[src/rtl/id_ex_stage_pkg.sv]
// Shared encodings and the ID/EX register layout for the EX stage.
// The ALU consumes the same ALUCtrl encodings defined here.
package id_ex_stage_pkg;

    localparam int DATA_W = 32;
    localparam int REG_W  = 5;

    typedef enum logic [2:0] {
        ALU_ADD = 3'b000,
        ALU_SUB = 3'b001,
        ALU_AND = 3'b010,
        ALU_OR  = 3'b011,
        ALU_MUL = 3'b100
    } alu_ctrl_e;

    typedef enum logic [1:0] {
        ALUOP_ADD   = 2'b00,
        ALUOP_SUB   = 2'b01,
        ALUOP_RTYPE = 2'b10,
        ALUOP_ADDI  = 2'b11
    } alu_op_e;

    // {funct7, funct3}
    localparam logic [9:0] FUNCT_ADD = {7'b0000000, 3'b000};
    localparam logic [9:0] FUNCT_SUB = {7'b0100000, 3'b000};
    localparam logic [9:0] FUNCT_MUL = {7'b0000001, 3'b000};
    localparam logic [9:0] FUNCT_AND = {7'b0000000, 3'b111};
    localparam logic [9:0] FUNCT_OR  = {7'b0000000, 3'b110};

    typedef struct packed {
        logic              valid;
        logic [REG_W-1:0]  rs1_addr;
        logic [REG_W-1:0]  rs2_addr;
        logic [REG_W-1:0]  rd_addr;
        logic [DATA_W-1:0] rs1_data;
        logic [DATA_W-1:0] rs2_data;
        logic [DATA_W-1:0] imm;
        alu_ctrl_e         alu_ctrl;
        logic              alu_src;
        logic              reg_write;
        logic              mem_read;
        logic              mem_write;
        logic              mem_to_reg;
    } ex_fields_t;

    // EX/MEM has priority over MEM/WB; x0 is never forwarded.
    function automatic logic [DATA_W-1:0] forward_operand(
        input logic [REG_W-1:0]  rs_addr,
        input logic [DATA_W-1:0] rs_data,
        input logic              exmem_we,
        input logic [REG_W-1:0]  exmem_rd,
        input logic [DATA_W-1:0] exmem_res,
        input logic              memwb_we,
        input logic [REG_W-1:0]  memwb_rd,
        input logic [DATA_W-1:0] memwb_res
    );
        if (exmem_we && (exmem_rd != '0) && (exmem_rd == rs_addr)) begin
            return exmem_res;
        end else if (memwb_we && (memwb_rd != '0) && (memwb_rd == rs_addr)) begin
            return memwb_res;
        end
        return rs_data;
    endfunction

endpackage

[src/rtl/id_ex_stage_alu_ctrl.sv]
// Combinational ALU control decoder: (ALUOp, {funct7,funct3}) -> ALUCtrl.
module alu_ctrl
    import id_ex_stage_pkg::*;
(
    input  logic [1:0] alu_op_i,
    input  logic [9:0] funct_i,
    output alu_ctrl_e  alu_ctrl_o
);

    always_comb begin
        alu_ctrl_o = ALU_ADD;
        case (alu_op_e'(alu_op_i))
            ALUOP_SUB: alu_ctrl_o = ALU_SUB;
            ALUOP_RTYPE: begin
                case (funct_i)
                    FUNCT_SUB: alu_ctrl_o = ALU_SUB;
                    FUNCT_MUL: alu_ctrl_o = ALU_MUL;
                    FUNCT_AND: alu_ctrl_o = ALU_AND;
                    FUNCT_OR:  alu_ctrl_o = ALU_OR;
                    default:   alu_ctrl_o = ALU_ADD;
                endcase
            end
            default: alu_ctrl_o = ALU_ADD;
        endcase
    end

endmodule

[src/rtl/id_ex_stage.sv]
// ID/EX pipeline register with ALU control decode, operand forwarding
// and load-use hazard detection (stall upstream, bubble into EX).
module id_ex_stage
    import id_ex_stage_pkg::*;
(
    input  logic        clk_i,
    input  logic        rst_i,
    input  logic        id_valid_i,
    input  logic [4:0]  id_rs1_addr_i,
    input  logic [4:0]  id_rs2_addr_i,
    input  logic [4:0]  id_rd_addr_i,
    input  logic [31:0] id_rs1_data_i,
    input  logic [31:0] id_rs2_data_i,
    input  logic [31:0] id_imm_i,
    input  logic [9:0]  id_funct_i,
    input  logic [1:0]  id_alu_op_i,
    input  logic        id_alu_src_i,
    input  logic        id_reg_write_i,
    input  logic        id_mem_read_i,
    input  logic        id_mem_write_i,
    input  logic        id_mem_to_reg_i,
    input  logic        flush_i,
    input  logic        exmem_reg_write_i,
    input  logic [4:0]  exmem_rd_addr_i,
    input  logic [31:0] exmem_result_i,
    input  logic        memwb_reg_write_i,
    input  logic [4:0]  memwb_rd_addr_i,
    input  logic [31:0] memwb_result_i,
    output logic        stall_o,
    output logic        ex_valid_o,
    output logic [31:0] data1_o,
    output logic [31:0] data2_o,
    output logic [2:0]  ALUCtrl_o,
    output logic [31:0] ex_store_data_o,
    output logic [4:0]  ex_rd_addr_o,
    output logic        ex_reg_write_o,
    output logic        ex_mem_read_o,
    output logic        ex_mem_write_o,
    output logic        ex_mem_to_reg_o
);

    ex_fields_t  ex_q;
    ex_fields_t  ex_d;
    alu_ctrl_e   id_alu_ctrl;
    logic        load_use;
    logic [31:0] fwd_rs1;
    logic [31:0] fwd_rs2;

    alu_ctrl u_alu_ctrl (
        .alu_op_i   (id_alu_op_i),
        .funct_i    (id_funct_i),
        .alu_ctrl_o (id_alu_ctrl)
    );

    // rs2 is compared even for I-type; a spurious one-cycle stall is harmless.
    always_comb begin
        load_use = id_valid_i && ex_q.valid && ex_q.mem_read && (ex_q.rd_addr != '0) &&
                   ((ex_q.rd_addr == id_rs1_addr_i) || (ex_q.rd_addr == id_rs2_addr_i));
        stall_o  = load_use && !flush_i;
    end

    // Flush and stall both turn into an all-zero bubble.
    always_comb begin
        ex_d = '0;
        if (!flush_i && !stall_o) begin
            ex_d.valid      = id_valid_i;
            ex_d.rs1_addr   = id_rs1_addr_i;
            ex_d.rs2_addr   = id_rs2_addr_i;
            ex_d.rd_addr    = id_rd_addr_i;
            ex_d.rs1_data   = id_rs1_data_i;
            ex_d.rs2_data   = id_rs2_data_i;
            ex_d.imm        = id_imm_i;
            ex_d.alu_ctrl   = id_alu_ctrl;
            ex_d.alu_src    = id_alu_src_i;
            ex_d.reg_write  = id_reg_write_i;
            ex_d.mem_read   = id_mem_read_i;
            ex_d.mem_write  = id_mem_write_i;
            ex_d.mem_to_reg = id_mem_to_reg_i;
        end
    end

    always_ff @(posedge clk_i) begin
        if (rst_i) begin
            ex_q <= '0;
        end else begin
            ex_q <= ex_d;
        end
    end

    always_comb begin
        fwd_rs1 = forward_operand(ex_q.rs1_addr, ex_q.rs1_data,
                                  exmem_reg_write_i, exmem_rd_addr_i, exmem_result_i,
                                  memwb_reg_write_i, memwb_rd_addr_i, memwb_result_i);
        fwd_rs2 = forward_operand(ex_q.rs2_addr, ex_q.rs2_data,
                                  exmem_reg_write_i, exmem_rd_addr_i, exmem_result_i,
                                  memwb_reg_write_i, memwb_rd_addr_i, memwb_result_i);
    end

    always_comb begin
        ex_valid_o      = ex_q.valid;
        data1_o         = fwd_rs1;
        data2_o         = ex_q.alu_src ? ex_q.imm : fwd_rs2;
        ALUCtrl_o       = ex_q.alu_ctrl;
        ex_store_data_o = fwd_rs2;
        ex_rd_addr_o    = ex_q.rd_addr;
        ex_reg_write_o  = ex_q.reg_write;
        ex_mem_read_o   = ex_q.mem_read;
        ex_mem_write_o  = ex_q.mem_write;
        ex_mem_to_reg_o = ex_q.mem_to_reg;
    end

endmodule

[config.mk]
export PLATFORM = ihp-sg13g2
export DESIGN_NAME = id_ex_stage
export DESIGN_NICKNAME = d
export VERILOG_FILES = /design/src/rtl/id_ex_stage_pkg.sv /design/src/rtl/id_ex_stage_alu_ctrl.sv /design/src/rtl/id_ex_stage.sv
export SDC_FILE = /design/constraint.sdc
export NUM_CORES = 1
export LEC_CHECK = 0
export ABC_AREA = 1
export BUFFER_PORTS_ARGS = -buffer_cell sg13g2_buf_4
export CAP_MARGIN = 25
export CORE_ASPECT_RATIO = 1.2
export CORE_UTILIZATION = 46
export DETAILED_ROUTE_END_ITERATION = 6
export PLACE_DENSITY_LB_ADDON = 0.12
export SETUP_SLACK_MARGIN = 0.5
export SYNTH_ARGS = -nofsm -noshare
export SYNTH_HDL_FRONTEND = slang
export SYNTH_SLANG_ARGS = --single-unit
[constraint.sdc]
create_clock -name clk_i -period 1.03 [get_ports clk_i]
set_input_delay 0.103 -clock clk_i [delete_from_list [all_inputs] [get_ports clk_i]]
set_output_delay 0.103 -clock clk_i [all_outputs]
set_load 0.05 [all_outputs]
### Word-level counts from Yosys, hierarchy flattened

Index checks and enable logic that the tools add are counted.

| cells by class | value |
|---|---|
| eq/ne operators | 12 |
| mux-type cells | 13 |
| bitwise gates (word level) | 1 |
| reductions and logical operators | 19 |

Operator list:

| cell | number |
|---|---|
| 32-bit 2-to-1 mux | 7 |
| 5-bit equality test | 6 |
| 10-bit by 3-bit equality test with 1-bit output, second input constant | 2 |
| 5-bit nonzero test | 3 |
| 1-bit logical AND | 12 |
| 3-bit case mux with 4 select lines | 1 |
| 10-bit by 4-bit equality test with 1-bit output, second input constant | 1 |
| 10-bit by 9-bit equality test with 1-bit output, second input constant | 1 |
| 3-bit case mux with 2 select lines | 1 |
| 1-bit 2-to-1 mux | 4 |
| 2-bit by 1-bit equality test with 1-bit output, second input constant | 1 |
| 2-bit equality test, second input constant | 1 |
| 1-bit logical NOT | 2 |
| 2-bit OR reduction | 1 |
| 1-bit logical OR | 1 |
| 1-bit inverter | 1 |

| word-level totals | value |
|---|---|
| register bits | 120 |
| bits of input ports | 208 |
| logic and storage cells | 58 |

### Longest topological paths before layout

Gate-level depths: netlist of run 1.

| logic depth | value |
|---|---|
| depth after elaboration | 9 |
| gate-level depth with buffers | 14 |
| depth with buffers taken out | 10 |

### Cells and area by module

A second synthesis of run 1 with hierarchy kept.

| second synthesis, totals | value |
|---|---|
| cell total of the unflattened synthesis | 855 |
| area, all modules | 12913.1 µm² |

By module, submodules not included:

| module | times used | cells each | area each (µm²) | seq. area each (µm²) |
|---|---|---|---|---|
| id_ex_stage | 1 | 830 | 12702.6 | 5878.7 |
| alu_ctrl | 1 | 25 | 210.5 | 0.0 |

### Worst setup path before layout of run 1

Ideal clock, no wire load.

| path | value |
|---|---|
| path kind | register to output |
| start point | register ex_q[113] (netlist bit) |
| end point | output port data2_o[0] |
| arrival | 1.357 ns |
| data required time | 0.927 ns |
| slack | -0.430 ns |
| stages on the path, launching flop included | 12 |
| path buffers | 3 |
| path through | dfrbpq_1 xnor2_1 nand2_1 nor2b_2 nand3_1 buf_4 buf_16 buf_16 nand3_1 nand2_1 nand2_1 nand2_1 |

| on the way | value |
|---|---|
| word-level cells in the longest chain between the ends | 6 |
| elaborated cells on any way between the ends | 9 |
| classes of those cells | 2 x eq/ne; 5 x mux; 2 x reduce/logical |

RTL lines:

| what | line | RTL |
|---|---|---|
| from (decl) | id_ex_stage.sv:42 | `ex_fields_t ex_q;` |
| from (signal assigned) | id_ex_stage.sv:84 | `ex_q <= '0;` |
| from (signal assigned) | id_ex_stage.sv:86 | `ex_q <= ex_d;` |
| 5-bit equality test | id_ex_stage_pkg.sv:59 | `end else if (memwb_we && (memwb_rd != '0) && (memwb_rd == rs_addr)) begin` |
| 1-bit logical AND | id_ex_stage_pkg.sv:59 |  |
| 1-bit 2-to-1 mux | id_ex_stage_pkg.sv:59 |  |
| 1-bit 2-to-1 mux | id_ex_stage_pkg.sv:57 | `if (exmem_we && (exmem_rd != '0) && (exmem_rd == rs_addr)) begin` |
| 32-bit 2-to-1 mux * | id_ex_stage_pkg.sv:62 | `return rs_data;` |
| net ex_store_data_o[0] | id_ex_stage.sv:34 | `output logic [31:0] ex_store_data_o,` |
| 32-bit 2-to-1 mux * | id_ex_stage.sv:102 | `data2_o = ex_q.alu_src ? ex_q.imm : fwd_rs2;` |
| to (decl) | id_ex_stage.sv:32 | `output logic [31:0] data2_o,` |

Mark *: on every way through the listed nets, which the timed path passes. The rest lies on a longest branch.

### Worst setup path after layout of run 1

| path | value |
|---|---|
| start point | register ex_q[109] (netlist bit) |
| end point | output port data2_o[2] |

| on the way | value |
|---|---|
| word-level cells in the longest chain between the ends | 6 |
| elaborated cells on any way between the ends | 9 |
| classes of those cells | 2 x eq/ne; 5 x mux; 2 x reduce/logical |

RTL lines:

| what | line |
|---|---|
| 5-bit equality test | id_ex_stage_pkg.sv:59 |
| 1-bit logical AND | id_ex_stage_pkg.sv:59 |
| 1-bit 2-to-1 mux | id_ex_stage_pkg.sv:59 |
| 1-bit 2-to-1 mux | id_ex_stage_pkg.sv:57 |
| 32-bit 2-to-1 mux * | id_ex_stage_pkg.sv:62 |
| 32-bit 2-to-1 mux * | id_ex_stage.sv:102 |

Mark *: on every way between the ends. The rest lies on a longest branch, timed or not.

==> results.ini, run 1 <==
[route]
drt-total-wl_mm=67.28
wl_per_cell_um=42.24
viasPerCell=6.495
vias=10350
ant_nets=0
drc=0
first_iter_violations=1356
first_pass_iters=5

[grt]
antenna_found_initial=0
grt.total_usage_pct=16.49
overflow=0
grt_max_degree=17
grt_pass1_wl_mm=73.18
first_global_vias=8644

[sta]
final.period_utilization_pct=198.5
layout_setup_ws_ns=-1.014
rsz0062_at_grt=true
fin_setup_tns_ns=-150.95
maxSlewViolCount=0
hold_viol_final=0
finalSetupViolCount=217
fin_crit_ns=2.044
worst_pin_slew_ns=0.3088
finClkSkew_ns=0.01868
drv_fanout=1
maxClockFrequency_mhz=489.2
slew-limit-headroom_pct=87.68

[yosys]
ys_types=30
post-synth-top-area-cell=dfrbpq_1
ys_warn_count=1
synth_area_mm2=0.01274
synth_top_cell_area_share_pct=46.16
synth_area_leaders=dfrbpq_1 (46%), nand2_2 (10%), nand3_1 (9.5%), nor2b_1 (8.8%), nand2_1 (8.1%)
syn_inst=844
avgSynthCellArea_um2=15.09
ys_seq_area_share_pct=46.16
synth_common_cells=nand2_1 (143), nand3_1 (133), nor2b_1 (123)
yosysMostFrequentCell=nand2_1
ys_seq_elements=120
synth-main-ff-cell=dfrbpq_1

[critical_path]
rr_worst_depth=12
end_kind=output port
crit_type=flip-flop to output port
cp.required_ns=0.93
r2r_end=ex_q[74]
start_kind=flip-flop
critPathArrivalTime_ns=1.94
r2r_slack_ns=-0.59
r2r-start=ex_rd_addr_o[3]
cp_max_fo=7

[placement]
globalplace.congestion=0.5951
dp.cells=1358
dpl-instance-area_mm2=0.01905
dpl.hpwl_mm=28.72
dp_slack_ns=-0.3974
io_buffers=317

[floorplan]
coreArea_mm2=0.02686
dieHeight_um=217.3
die_area_mm2=0.04061
taps=0
initial_utilization_pct=47.41
ios=318
die-width_um=186.9
fp-row-count=47

[worst_hold_path]
min_to=ALUCtrl_o[1]
min_from=rst_i
hold_depth=4
hold_path.class=input pin to flip-flop

[cts]
cts_max_path_buffers=3
clkSinkCount=120
numCtsBuffers=49
cts_root_buf=buf_8
cts_hold_buffers=118
clkTransAtPathRegs_ns=0.03
cts_tree=done
worstSkewPairLatency_ns=0.39
h-tree-depth=5

[finish]
antenna_cells=0
drive_above_1_share_pct=48.65
nNetsFinal=1793
design_area_mm2=0.02615
nFillCells=282
multi_input_area_mm2=0.005937
area_delta_synth_final_pct=105.3
fin_cells=1593
final_util_pct=97.34
seq_area_mm2=0.005910

[power]
peakVddDrop_uv=14030
leakagePower_nw=511.7
powerDensity_mw_per_mm2=641.0

[flow_run]
drv_cap=0

[status]
outcome=complete, but fails checks
violations=max-fanout violations, negative setup slack

logic make-up (layout without fill, tap and decap cells):
group / after synthesis / in the layout / share of synthesized area, %
buffers and inverters: 134 / 764 / 10.67
flip-flops: 120 / 120 / 46.16
XOR/XNOR: 29 / 29 / 3.305
AO/OA/AOI/OAI: 4 / 4 / 0.2989
AND/OR/NAND/NOR: 556 / 556 / 39.51
other: 1 / 120 / 0.05699
how the worst max path moves through the flow:
stage / startpoint / endpoint
final: ex_q[109] / data2_o[2]
after global routing: ex_q[109] / data2_o[12]
after CTS: ex_q[110] / data2_o[25]
after detailed placement: ex_q[110] / data2_o[24]
after global placement: ex_q[110] / data2_o[31]
after floorplan: ex_q[117] / data1_o[21]
cells in the final DEF, fill, tap and decap left out, drive strengths merged, types with 7 or more instances in the layout:
master / instances
dfrbpq: 120
xor2: 14
nand4: 7
nand3: 133
dlygate4sd3: 118
buf: 565
nand2: 260
xnor2: 15
inv: 81
nor2b: 126
nor3: 7
nor2: 15
tiehi: 120
per-stage QoR:
step | hold slack, ns | total power, mW
global route | -0.01442 | 17.02
global placement | 0.2544 | 8.542
CTS | -0.05108 | 15.74
floorplan | 0.1914 | 7.671
finish | 0.0003828 | 16.76
detailed placement | 0.2553 | 8.565
flip-flops by register name (all words and copies together), names as in the netlist:
register	count
ex_mem_to_reg_o	1
ex_mem_write_o	1
ex_q	107
ex_mem_read_o	1
ALUCtrl_o	3
ex_reg_write_o	1
ex_rd_addr_o	5
ex_valid_o	1
where the power goes:
part / total, mW / internal (mW) / switching [mW]
Sequential: 6.58 / 6.52 / 0.0657
Clock: 6.97 / 4.66 / 2.31
Combinational: 3.21 / 1.76 / 1.45
timing repair:
item | 4_1_cts | 5_1_grt
pin swaps | 77 | 53
gates resized for setup | 196 | 183
endpoints found under the hold margin | 120 | 1
setup endpoints to repair | 230 | 230
setup buffers | 23 | 35
critical path, stage by stage (launching register included):
cell,delay [ns]
dfrbpq_2,0.20
xnor2_1,0.18
buf_1,0.12
nand3_1,0.12
nor2b_2,0.15
buf_8,0.14
buf_8,0.09
nand3_1,0.11
nand3_1,0.09
nand2_2,0.10
nand2_2,0.06
nand2_2,0.08
buf_8,0.11
layer usage:
layer / global-route usage (%) / up-vias / routed length [um]
Metal1: - / 4093 / -
Metal2: 44.79 / 5071 / 31270
Metal3: 21.24 / 1165 / 24020
Metal4: 2.250 / 18 / 11910
Metal5: 0 / - / 76
area by class of cell:
type                    instances  share of cell area (%)
repair buffers                632                   43.80
multi-input cells             589                   22.70
flip-flops and latches        120                   22.60
clock buffers                  51                   5.808
tie cells                     120                   3.331
inverters                      73                   1.589
clock inverters                 8                  0.1665
No activity file was read; power rests on OpenSTA's default activity.
==> run 2: changes to the inputs <==
--- a/config.mk
+++ b/config.mk
@@ -15,4 +15,5 @@
 export SETUP_SLACK_MARGIN = 0.5
 export SYNTH_ARGS = -nofsm -noshare
 export SYNTH_HDL_FRONTEND = slang
+export SYNTH_HIERARCHICAL = 1
 export SYNTH_SLANG_ARGS = --single-unit
==> run 2 against run 1 <==
Cell count grew 2.7%. The flow finishes with violations (negative hold slack, max-fanout violations, negative setup slack). Maximum frequency grew 2.7%. Worst hold slack lost 0.049 ns. Sequential share of layout area shrank 0.53 points. Clock skew grew 0.0015 ns.
==> results.ini, run 2 <==
[status]
outcome=complete, but fails checks
violations=negative hold slack, max-fanout violations, negative setup slack

[yosys]
synth_comb_area_leader=simple AND/OR/NAND/NOR gates
ys_warn_count=4  ; +3
synthXorXnorAreaFrac_pct=3.035  ; -0.27 points
synth-main-ff-cell=dfrbpq_1
ys_types=29  ; -3.3%
synth_area_mm2=0.01291  ; +1.4%
synth_top_cell_area_share_pct=45.52  ; -0.64 points
synth_compound_area_share_pct=4.637  ; +4.3 points
yosysMostFrequentCell=nor2b_1
syn_inst=855  ; +1.3%
ys_seq_area_share_pct=45.52  ; -0.64 points
synth_area_leaders=dfrbpq_1 (46%), nand2_2 (9.8%), nor2b_1 (8.9%), nand3_1 (7.2%), nand2_1 (4.8%)
synth_common_cells=nor2b_1 (127), dfrbpq_1 (120), nand2_2 (116)
ys_seq_elements=120  ; unchanged
synthMuxAreaShare_pct=0  ; unchanged
synthSimpleGateAreaFrac_pct=35.48  ; -4.0 points
avgSynthCellArea_um2=15.10  ; about the same
post-synth-top-area-cell=dfrbpq_1

[critical_path]
worstPathCellList=xnor2_1 -> nand2_1 -> nor2b_2 -> nand3_1 -> buf_2 -> nand2_2 -> buf_8 -> buf_16 -> buf_16 -> nand3_1 -> nand2_2 -> nand2_2 -> nand2_2 -> buf_8
cp.required_ns=0.93  ; about the same
critPathArrivalTime_ns=1.89  ; -0.05 ns
r2r_slack_ns=-0.48  ; +0.11 ns
cpMostUsedCell=nand2_2
crit_type=flip-flop to output port
worst-path-buf-inv=5  ; +1
end_kind=output port
path_delay_family=simple AND/OR/NAND/NOR gates
startpoint=ex_q[110]
critPathMaxStageDelay_ns=0.20  ; about the same
cp_max_fo=8  ; +1
start_kind=flip-flop
r2r-start=ex_rd_addr_o[0]
slowest_stage=dfrbpq_1

[floorplan]
fp-row-count=48  ; +2.1%
ios=318  ; unchanged
taps=0  ; unchanged
die_area_mm2=0.04107  ; +1.2%
die-width_um=188.0  ; +0.57%
coreArea_mm2=0.02770  ; +3.1%
initial_utilization_pct=46.63  ; -0.78 points
dieHeight_um=218.5  ; +0.58%

[power]
p_total_mw=16.65  ; -0.63%
powerDensity_mw_per_mm2=621.6  ; -3.0%
leakagePower_nw=522.5  ; +2.1%
peakVddDrop_uv=16630  ; +18%

[sta]
fin_crit_ns=1.991  ; -0.05279 ns
maxSlewViolCount=0  ; unchanged
slew-limit-headroom_pct=91.93  ; +4.2 points
drv_fanout=1  ; unchanged
layout_setup_ws_ns=-0.9615  ; +0.05279 ns
final.period_utilization_pct=193.3  ; -5.1 points
holdWs_ns=-0.04876  ; -0.04914 ns
finClkSkew_ns=0.02015  ; +0.001477 ns
maxClockFrequency_mhz=502.1  ; +2.7%
hold_viol_final=1  ; +1
finalSetupViolCount=218  ; +0.46%
rsz0062_at_grt=true
worst_pin_slew_ns=0.2023  ; -0.1065 ns

[placement]
globalplace.congestion=0.6097  ; +2.5%
dp_slack_ns=-0.4724  ; -0.07504 ns
io_buffers=317  ; unchanged
dpl.hpwl_mm=29.40  ; +2.4%

[grt]
grt_max_degree=17  ; unchanged
grt_pass1_wl_mm=72.81  ; -0.50%
first_global_vias=8884  ; +2.8%
overflow=0  ; unchanged
grt.total_usage_pct=16.04  ; -0.45 points
antenna_found_initial=0  ; unchanged

[route]
viasPerCell=6.199  ; -4.6%
drt-total-wl_mm=64.77  ; -3.7%
first_iter_violations=1257  ; -7.3%
ant_nets=0  ; unchanged
drc=0  ; unchanged
vias=10140  ; -2.0%
first_pass_iters=5  ; unchanged
wl_per_cell_um=39.59  ; -6.3%

[cts]
cts_root_buf=buf_8
cts_max_path_buffers=3  ; unchanged
numCtsBuffers=49  ; unchanged
cts_hold_buffers=118  ; unchanged
worstSkewPairLatency_ns=0.38  ; about the same
cts_tree=done
clkSinkCount=120  ; unchanged
clkTransAtPathRegs_ns=0.03  ; about the same
h-tree-depth=5  ; unchanged

[finish]
largest_reg_flops=107  ; unchanged
largest_register=ex_q
final_util_pct=96.74  ; -0.59 points
drive_above_1_share_pct=48.72  ; +0.066 points
layout_common_cells=buf_4 (251), buf_8 (162), nand2_2 (127)
mostFrequentLayoutCell=buf_4
area_delta_synth_final_pct=107.5
antenna_cells=0  ; unchanged
nNetsFinal=1837  ; +2.5%

[worst_hold_path]
hold_path.class=input pin to flip-flop
min_from=id_funct_i[9]

[flow_run]
drv_cap=0  ; unchanged

==> run 2: cell types whose count changed after synthesis, sizes merged, moves of 7 or more <==
cell	before	now
a21oi	2	34
nor2	15	49
buf	58	65
nand2	260	202
o21ai	1	32
nand3	133	103
==> run 2: worst min-delay path: stages <==
cell	delay, ns
buf_4	0.08
nor4_1	0.05
nor2b_1	0.07
==> run 2: path summary, 6_finish.rpt <==
check / cells after the start / to
worst min-delay path: 3 / ALUCtrl_o[2]
worst max register to register: 12 / ex_q[50]
worst max-delay path: 14 / data2_o[20]
worst min register to register: 8 / ex_q[46]
==> run 2: per-stage QoR <==
| stage | std cells | area [um2] | hold slack (ns) | TNS [ns] |
|---|---|---|---|---|
| 2_1_floorplan | 974 | 14190 | 0.1915 | -21.46 |
| 3_3_place_gp | 1387 | 19250 | 0.2543 | -44.64 |
| 4_1_cts | 1593 | 25110 | -0.06377 | -82.26 |
| 5_1_grt | 1636 | 26790 | -0.08749 | -148.33 |
| 3_5_place_dp | 1389 | 19260 | 0.2555 | -55.58 |
| 6_report | 1636 | 26790 | -0.04876 | -130.14 |
==> run 2: repair_timing <==
action                     4_1_cts  5_1_grt
resized for setup              229      182
pin swaps                       69       69
setup endpoints to repair      230      230
setup buffers                   28       43
hold endpoints to repair       119        1
==> run 2: cell type report <==
cell class,count,area [um2]
multi-input cells,595,6033
flip-flops and latches,120,5913
repair buffers,669,12000
clock buffers,50,1511
fillers,338,901.8
inverters,74,422.8
tie cells,120,870.9
clock inverters,8,43.55
==> run 2: power by group <==
group / internal [mW] / switching (mW) / total (mW)
sequential: 6.52 / 0.0614 / 6.58
clock: 4.64 / 2.20 / 6.84
combinational: 1.78 / 1.46 / 3.24
total: 12.9 / 3.72 / 16.7
==> run 2: logic make-up after synthesis <==
logic type      Yosys count
buf+inv                 139
simple gates            502
compound gates           66
other cells               1
xor+xnor                 27
flops                   120
==> run 2: per-layer routing <==
layer	global-route usage [%]	routed length (um)	vias up
Metal3	21.47	23250	1018
Metal4	1.600	9940	26
Metal5	0	117	-
Metal2	44.03	31470	4890
Metal1	-	-	4208
==> run 3: changes to the inputs <==
--- a/config.mk
+++ b/config.mk
@@ -6,13 +6,13 @@
 export NUM_CORES = 1
 export LEC_CHECK = 0
 export ABC_AREA = 1
-export BUFFER_PORTS_ARGS = -buffer_cell sg13g2_buf_4
 export CAP_MARGIN = 25
 export CORE_ASPECT_RATIO = 1.2
-export CORE_UTILIZATION = 46
+export CORE_UTILIZATION = 50
 export DETAILED_ROUTE_END_ITERATION = 6
+export DONT_BUFFER_PORTS = 1
 export PLACE_DENSITY_LB_ADDON = 0.12
-export SETUP_SLACK_MARGIN = 0.5
+export SETUP_SLACK_MARGIN = 0.3
 export SYNTH_ARGS = -nofsm -noshare
 export SYNTH_HDL_FRONTEND = slang
 export SYNTH_HIERARCHICAL = 1
==> run 3 against run 2 <==
The flow finishes with violations (max-fanout violations, negative setup slack). Global-route usage down 2.5 points. Sequential cell count is the same. Critical path depth down 4. Sequential share of layout area increased by 4.5 points. Highest routed layer is now Metal4. Die area fell by 6.6%. Non-clock buffer count down 285. Clock skew shrank 0.012 ns.
==> results.ini, run 3 (synthesis gave the netlist of run 2 again) <==
[status]
outcome=complete, but fails checks
violations=max-fanout violations, negative setup slack

[cts]
worstSkewPairLatency_ns=0.37  ; about the same
clkSinkCount=120  ; unchanged
numCtsBuffers=49  ; unchanged
cts_tree=done
clkTransAtPathRegs_ns=0.03  ; about the same
h-tree-depth=5  ; unchanged
cts_max_path_buffers=3  ; unchanged
cts_root_buf=buf_8

[sta]
hold_viol_final=0  ; -1
worst_pin_slew_ns=0.2238  ; +0.02154 ns
maxSlewViolCount=0  ; unchanged
fin_crit_ns=1.807  ; -0.1842 ns
final.period_utilization_pct=175.5  ; -18 points
rsz0062_at_grt=true
maxClockFrequency_mhz=553.3  ; +10%
finClkSkew_ns=0.008056  ; -0.01210 ns
finalSetupViolCount=217  ; -0.46%
layout_setup_ws_ns=-0.7773  ; +0.1842 ns
fin_setup_tns_ns=-109.83  ; +20.30 ns
drv_fanout=1  ; unchanged
holdWs_ns=0.1071  ; +0.1558 ns
slew-limit-headroom_pct=91.07  ; -0.86 points

[floorplan]
fp-row-count=46  ; -4.2%
coreArea_mm2=0.02546  ; -8.1%
ios=318  ; unchanged
initial_utilization_pct=50.73  ; +4.1 points
taps=0  ; unchanged
die-width_um=181.7  ; -3.3%
dieHeight_um=211.0  ; -3.4%
die_area_mm2=0.03835  ; -6.6%

[grt]
grt.total_usage_pct=13.53  ; -2.5 points
grt_max_degree=17  ; unchanged
first_global_vias=7112  ; -20%
grt_pass1_wl_mm=56.96  ; -22%
antenna_found_initial=0  ; unchanged
overflow=0  ; unchanged

[route]
drt-total-wl_mm=45.57  ; -30%
first_pass_iters=5  ; unchanged
ant_nets=0  ; unchanged
wl_per_cell_um=33.73  ; -15%
viasPerCell=5.759  ; -7.1%
drc=0  ; unchanged
vias=7780  ; -23%
first_iter_violations=732  ; -42%

[finish]
area_delta_synth_final_pct=72.64
fin_cells=1351  ; -17%
mostFrequentLayoutCell=buf_8
design_area_mm2=0.02229  ; -17%
antenna_cells=0  ; unchanged
nNetsFinal=1552  ; -16%
final_util_pct=87.58  ; -9.2 points
largest_reg_flops=107  ; unchanged
largest_register=ex_q
nFillCells=650  ; +92%
drive_above_1_share_pct=40.12  ; -8.6 points
layout_common_cells=buf_8 (160), dlygate4sd3_1 (129), nand2_2 (127)

[placement]
dpl.hpwl_mm=26.90  ; -8.5%
io_buffers=0  ; -100%
globalplace.congestion=0.6152  ; +0.90%
dpl-instance-area_mm2=0.01569  ; -19%
dp.cells=1121  ; -19%

[power]
leakagePower_nw=527.1  ; +0.89%
peakVddDrop_uv=12730  ; -23%
powerDensity_mw_per_mm2=701.9  ; +13%

[critical_path]
start_kind=flip-flop
cp.required_ns=0.93  ; about the same
cp_max_fo=8  ; unchanged
crit_type=flip-flop to output port
end_kind=output port
critPathArrivalTime_ns=1.70  ; -0.19 ns

[worst_hold_path]
hold_path.class=input pin to flip-flop

[flow_run]
drv_cap=0  ; unchanged

==> run 3: changes by cell type in the layout (fill, tap and decap cells not counted), sizes merged <==
cell	before	now
buf	601	305
dlygate4sd3	118	129
==> run 3: cell type report <==
type	instances	area, um2	share of cell area, %
clock buffers	50	1511	6.780
clock inverters	8	43.55	0.1953
inverters	74	420.9	1.888
multi-input cells	595	6093	27.33
flip-flops and latches	120	5913	26.52
tie cells	120	870.9	3.907
repair buffers	384	7441	33.38
==> run 3: final timing paths <==
| path | depth (start not counted) | to | slack (ns) | startpoint |
|---|---|---|---|---|
| max | 10 | data1_o[30] | -0.78 | ex_q[115] |
| min | 4 | ALUCtrl_o[0] | 0.11 | id_alu_op_i[0] |
| min reg2reg | 7 | ex_q[51] | 0.84 | ex_rd_addr_o[1] |
| max reg2reg | 10 | ex_q[116] | -0.42 | ex_rd_addr_o[0] |
==> run 3: report_power, final <==
part	internal (mW)	switching, mW
registers	6.52	0.0595
clock network	4.63	2.04
logic	1.26	1.13
total	12.4	3.23
==> run 3: routing by layer <==
metal / up-vias / wire [um] / track usage [%]
Metal2: 3689 / 23850 / 36.19
Metal3: 458 / 17980 / 19.33
Metal1: 3633 / - / -
Metal5: - / 0 / 0
Metal4: 0 / 3735 / 0.6320
==> run 3: critical path, stage by stage (launching register included) <==
cell      delay (ns)
dfrbpq_2        0.19
xnor2_1         0.10
nand2_1         0.10
nor3_2          0.15
nand2_2         0.13
buf_8           0.13
buf_16          0.08
nor2b_1         0.06
a21oi_1         0.05
o21ai_1         0.19
buf_8           0.15
==> run 3: through the flow <==
stage	power [mW]	worst slack (ns)
finish	15.65	-0.7773
global route	15.97	-0.8579
CTS	15.20	-0.6809
detailed placement	8.110	-0.3753
global placement	8.094	-0.3633
floorplan	7.695	-0.2482
==> run 3: repair_timing <==
action / CTS / global route
endpoints found under the setup margin: 230 / 230
setup buffers: 22 / 21
hold endpoints to repair: 120 / 0
cloned: 0 / 0
resized for setup: 188 / 174
pin swaps: 93 / 50
hold buffers: 129 / 0
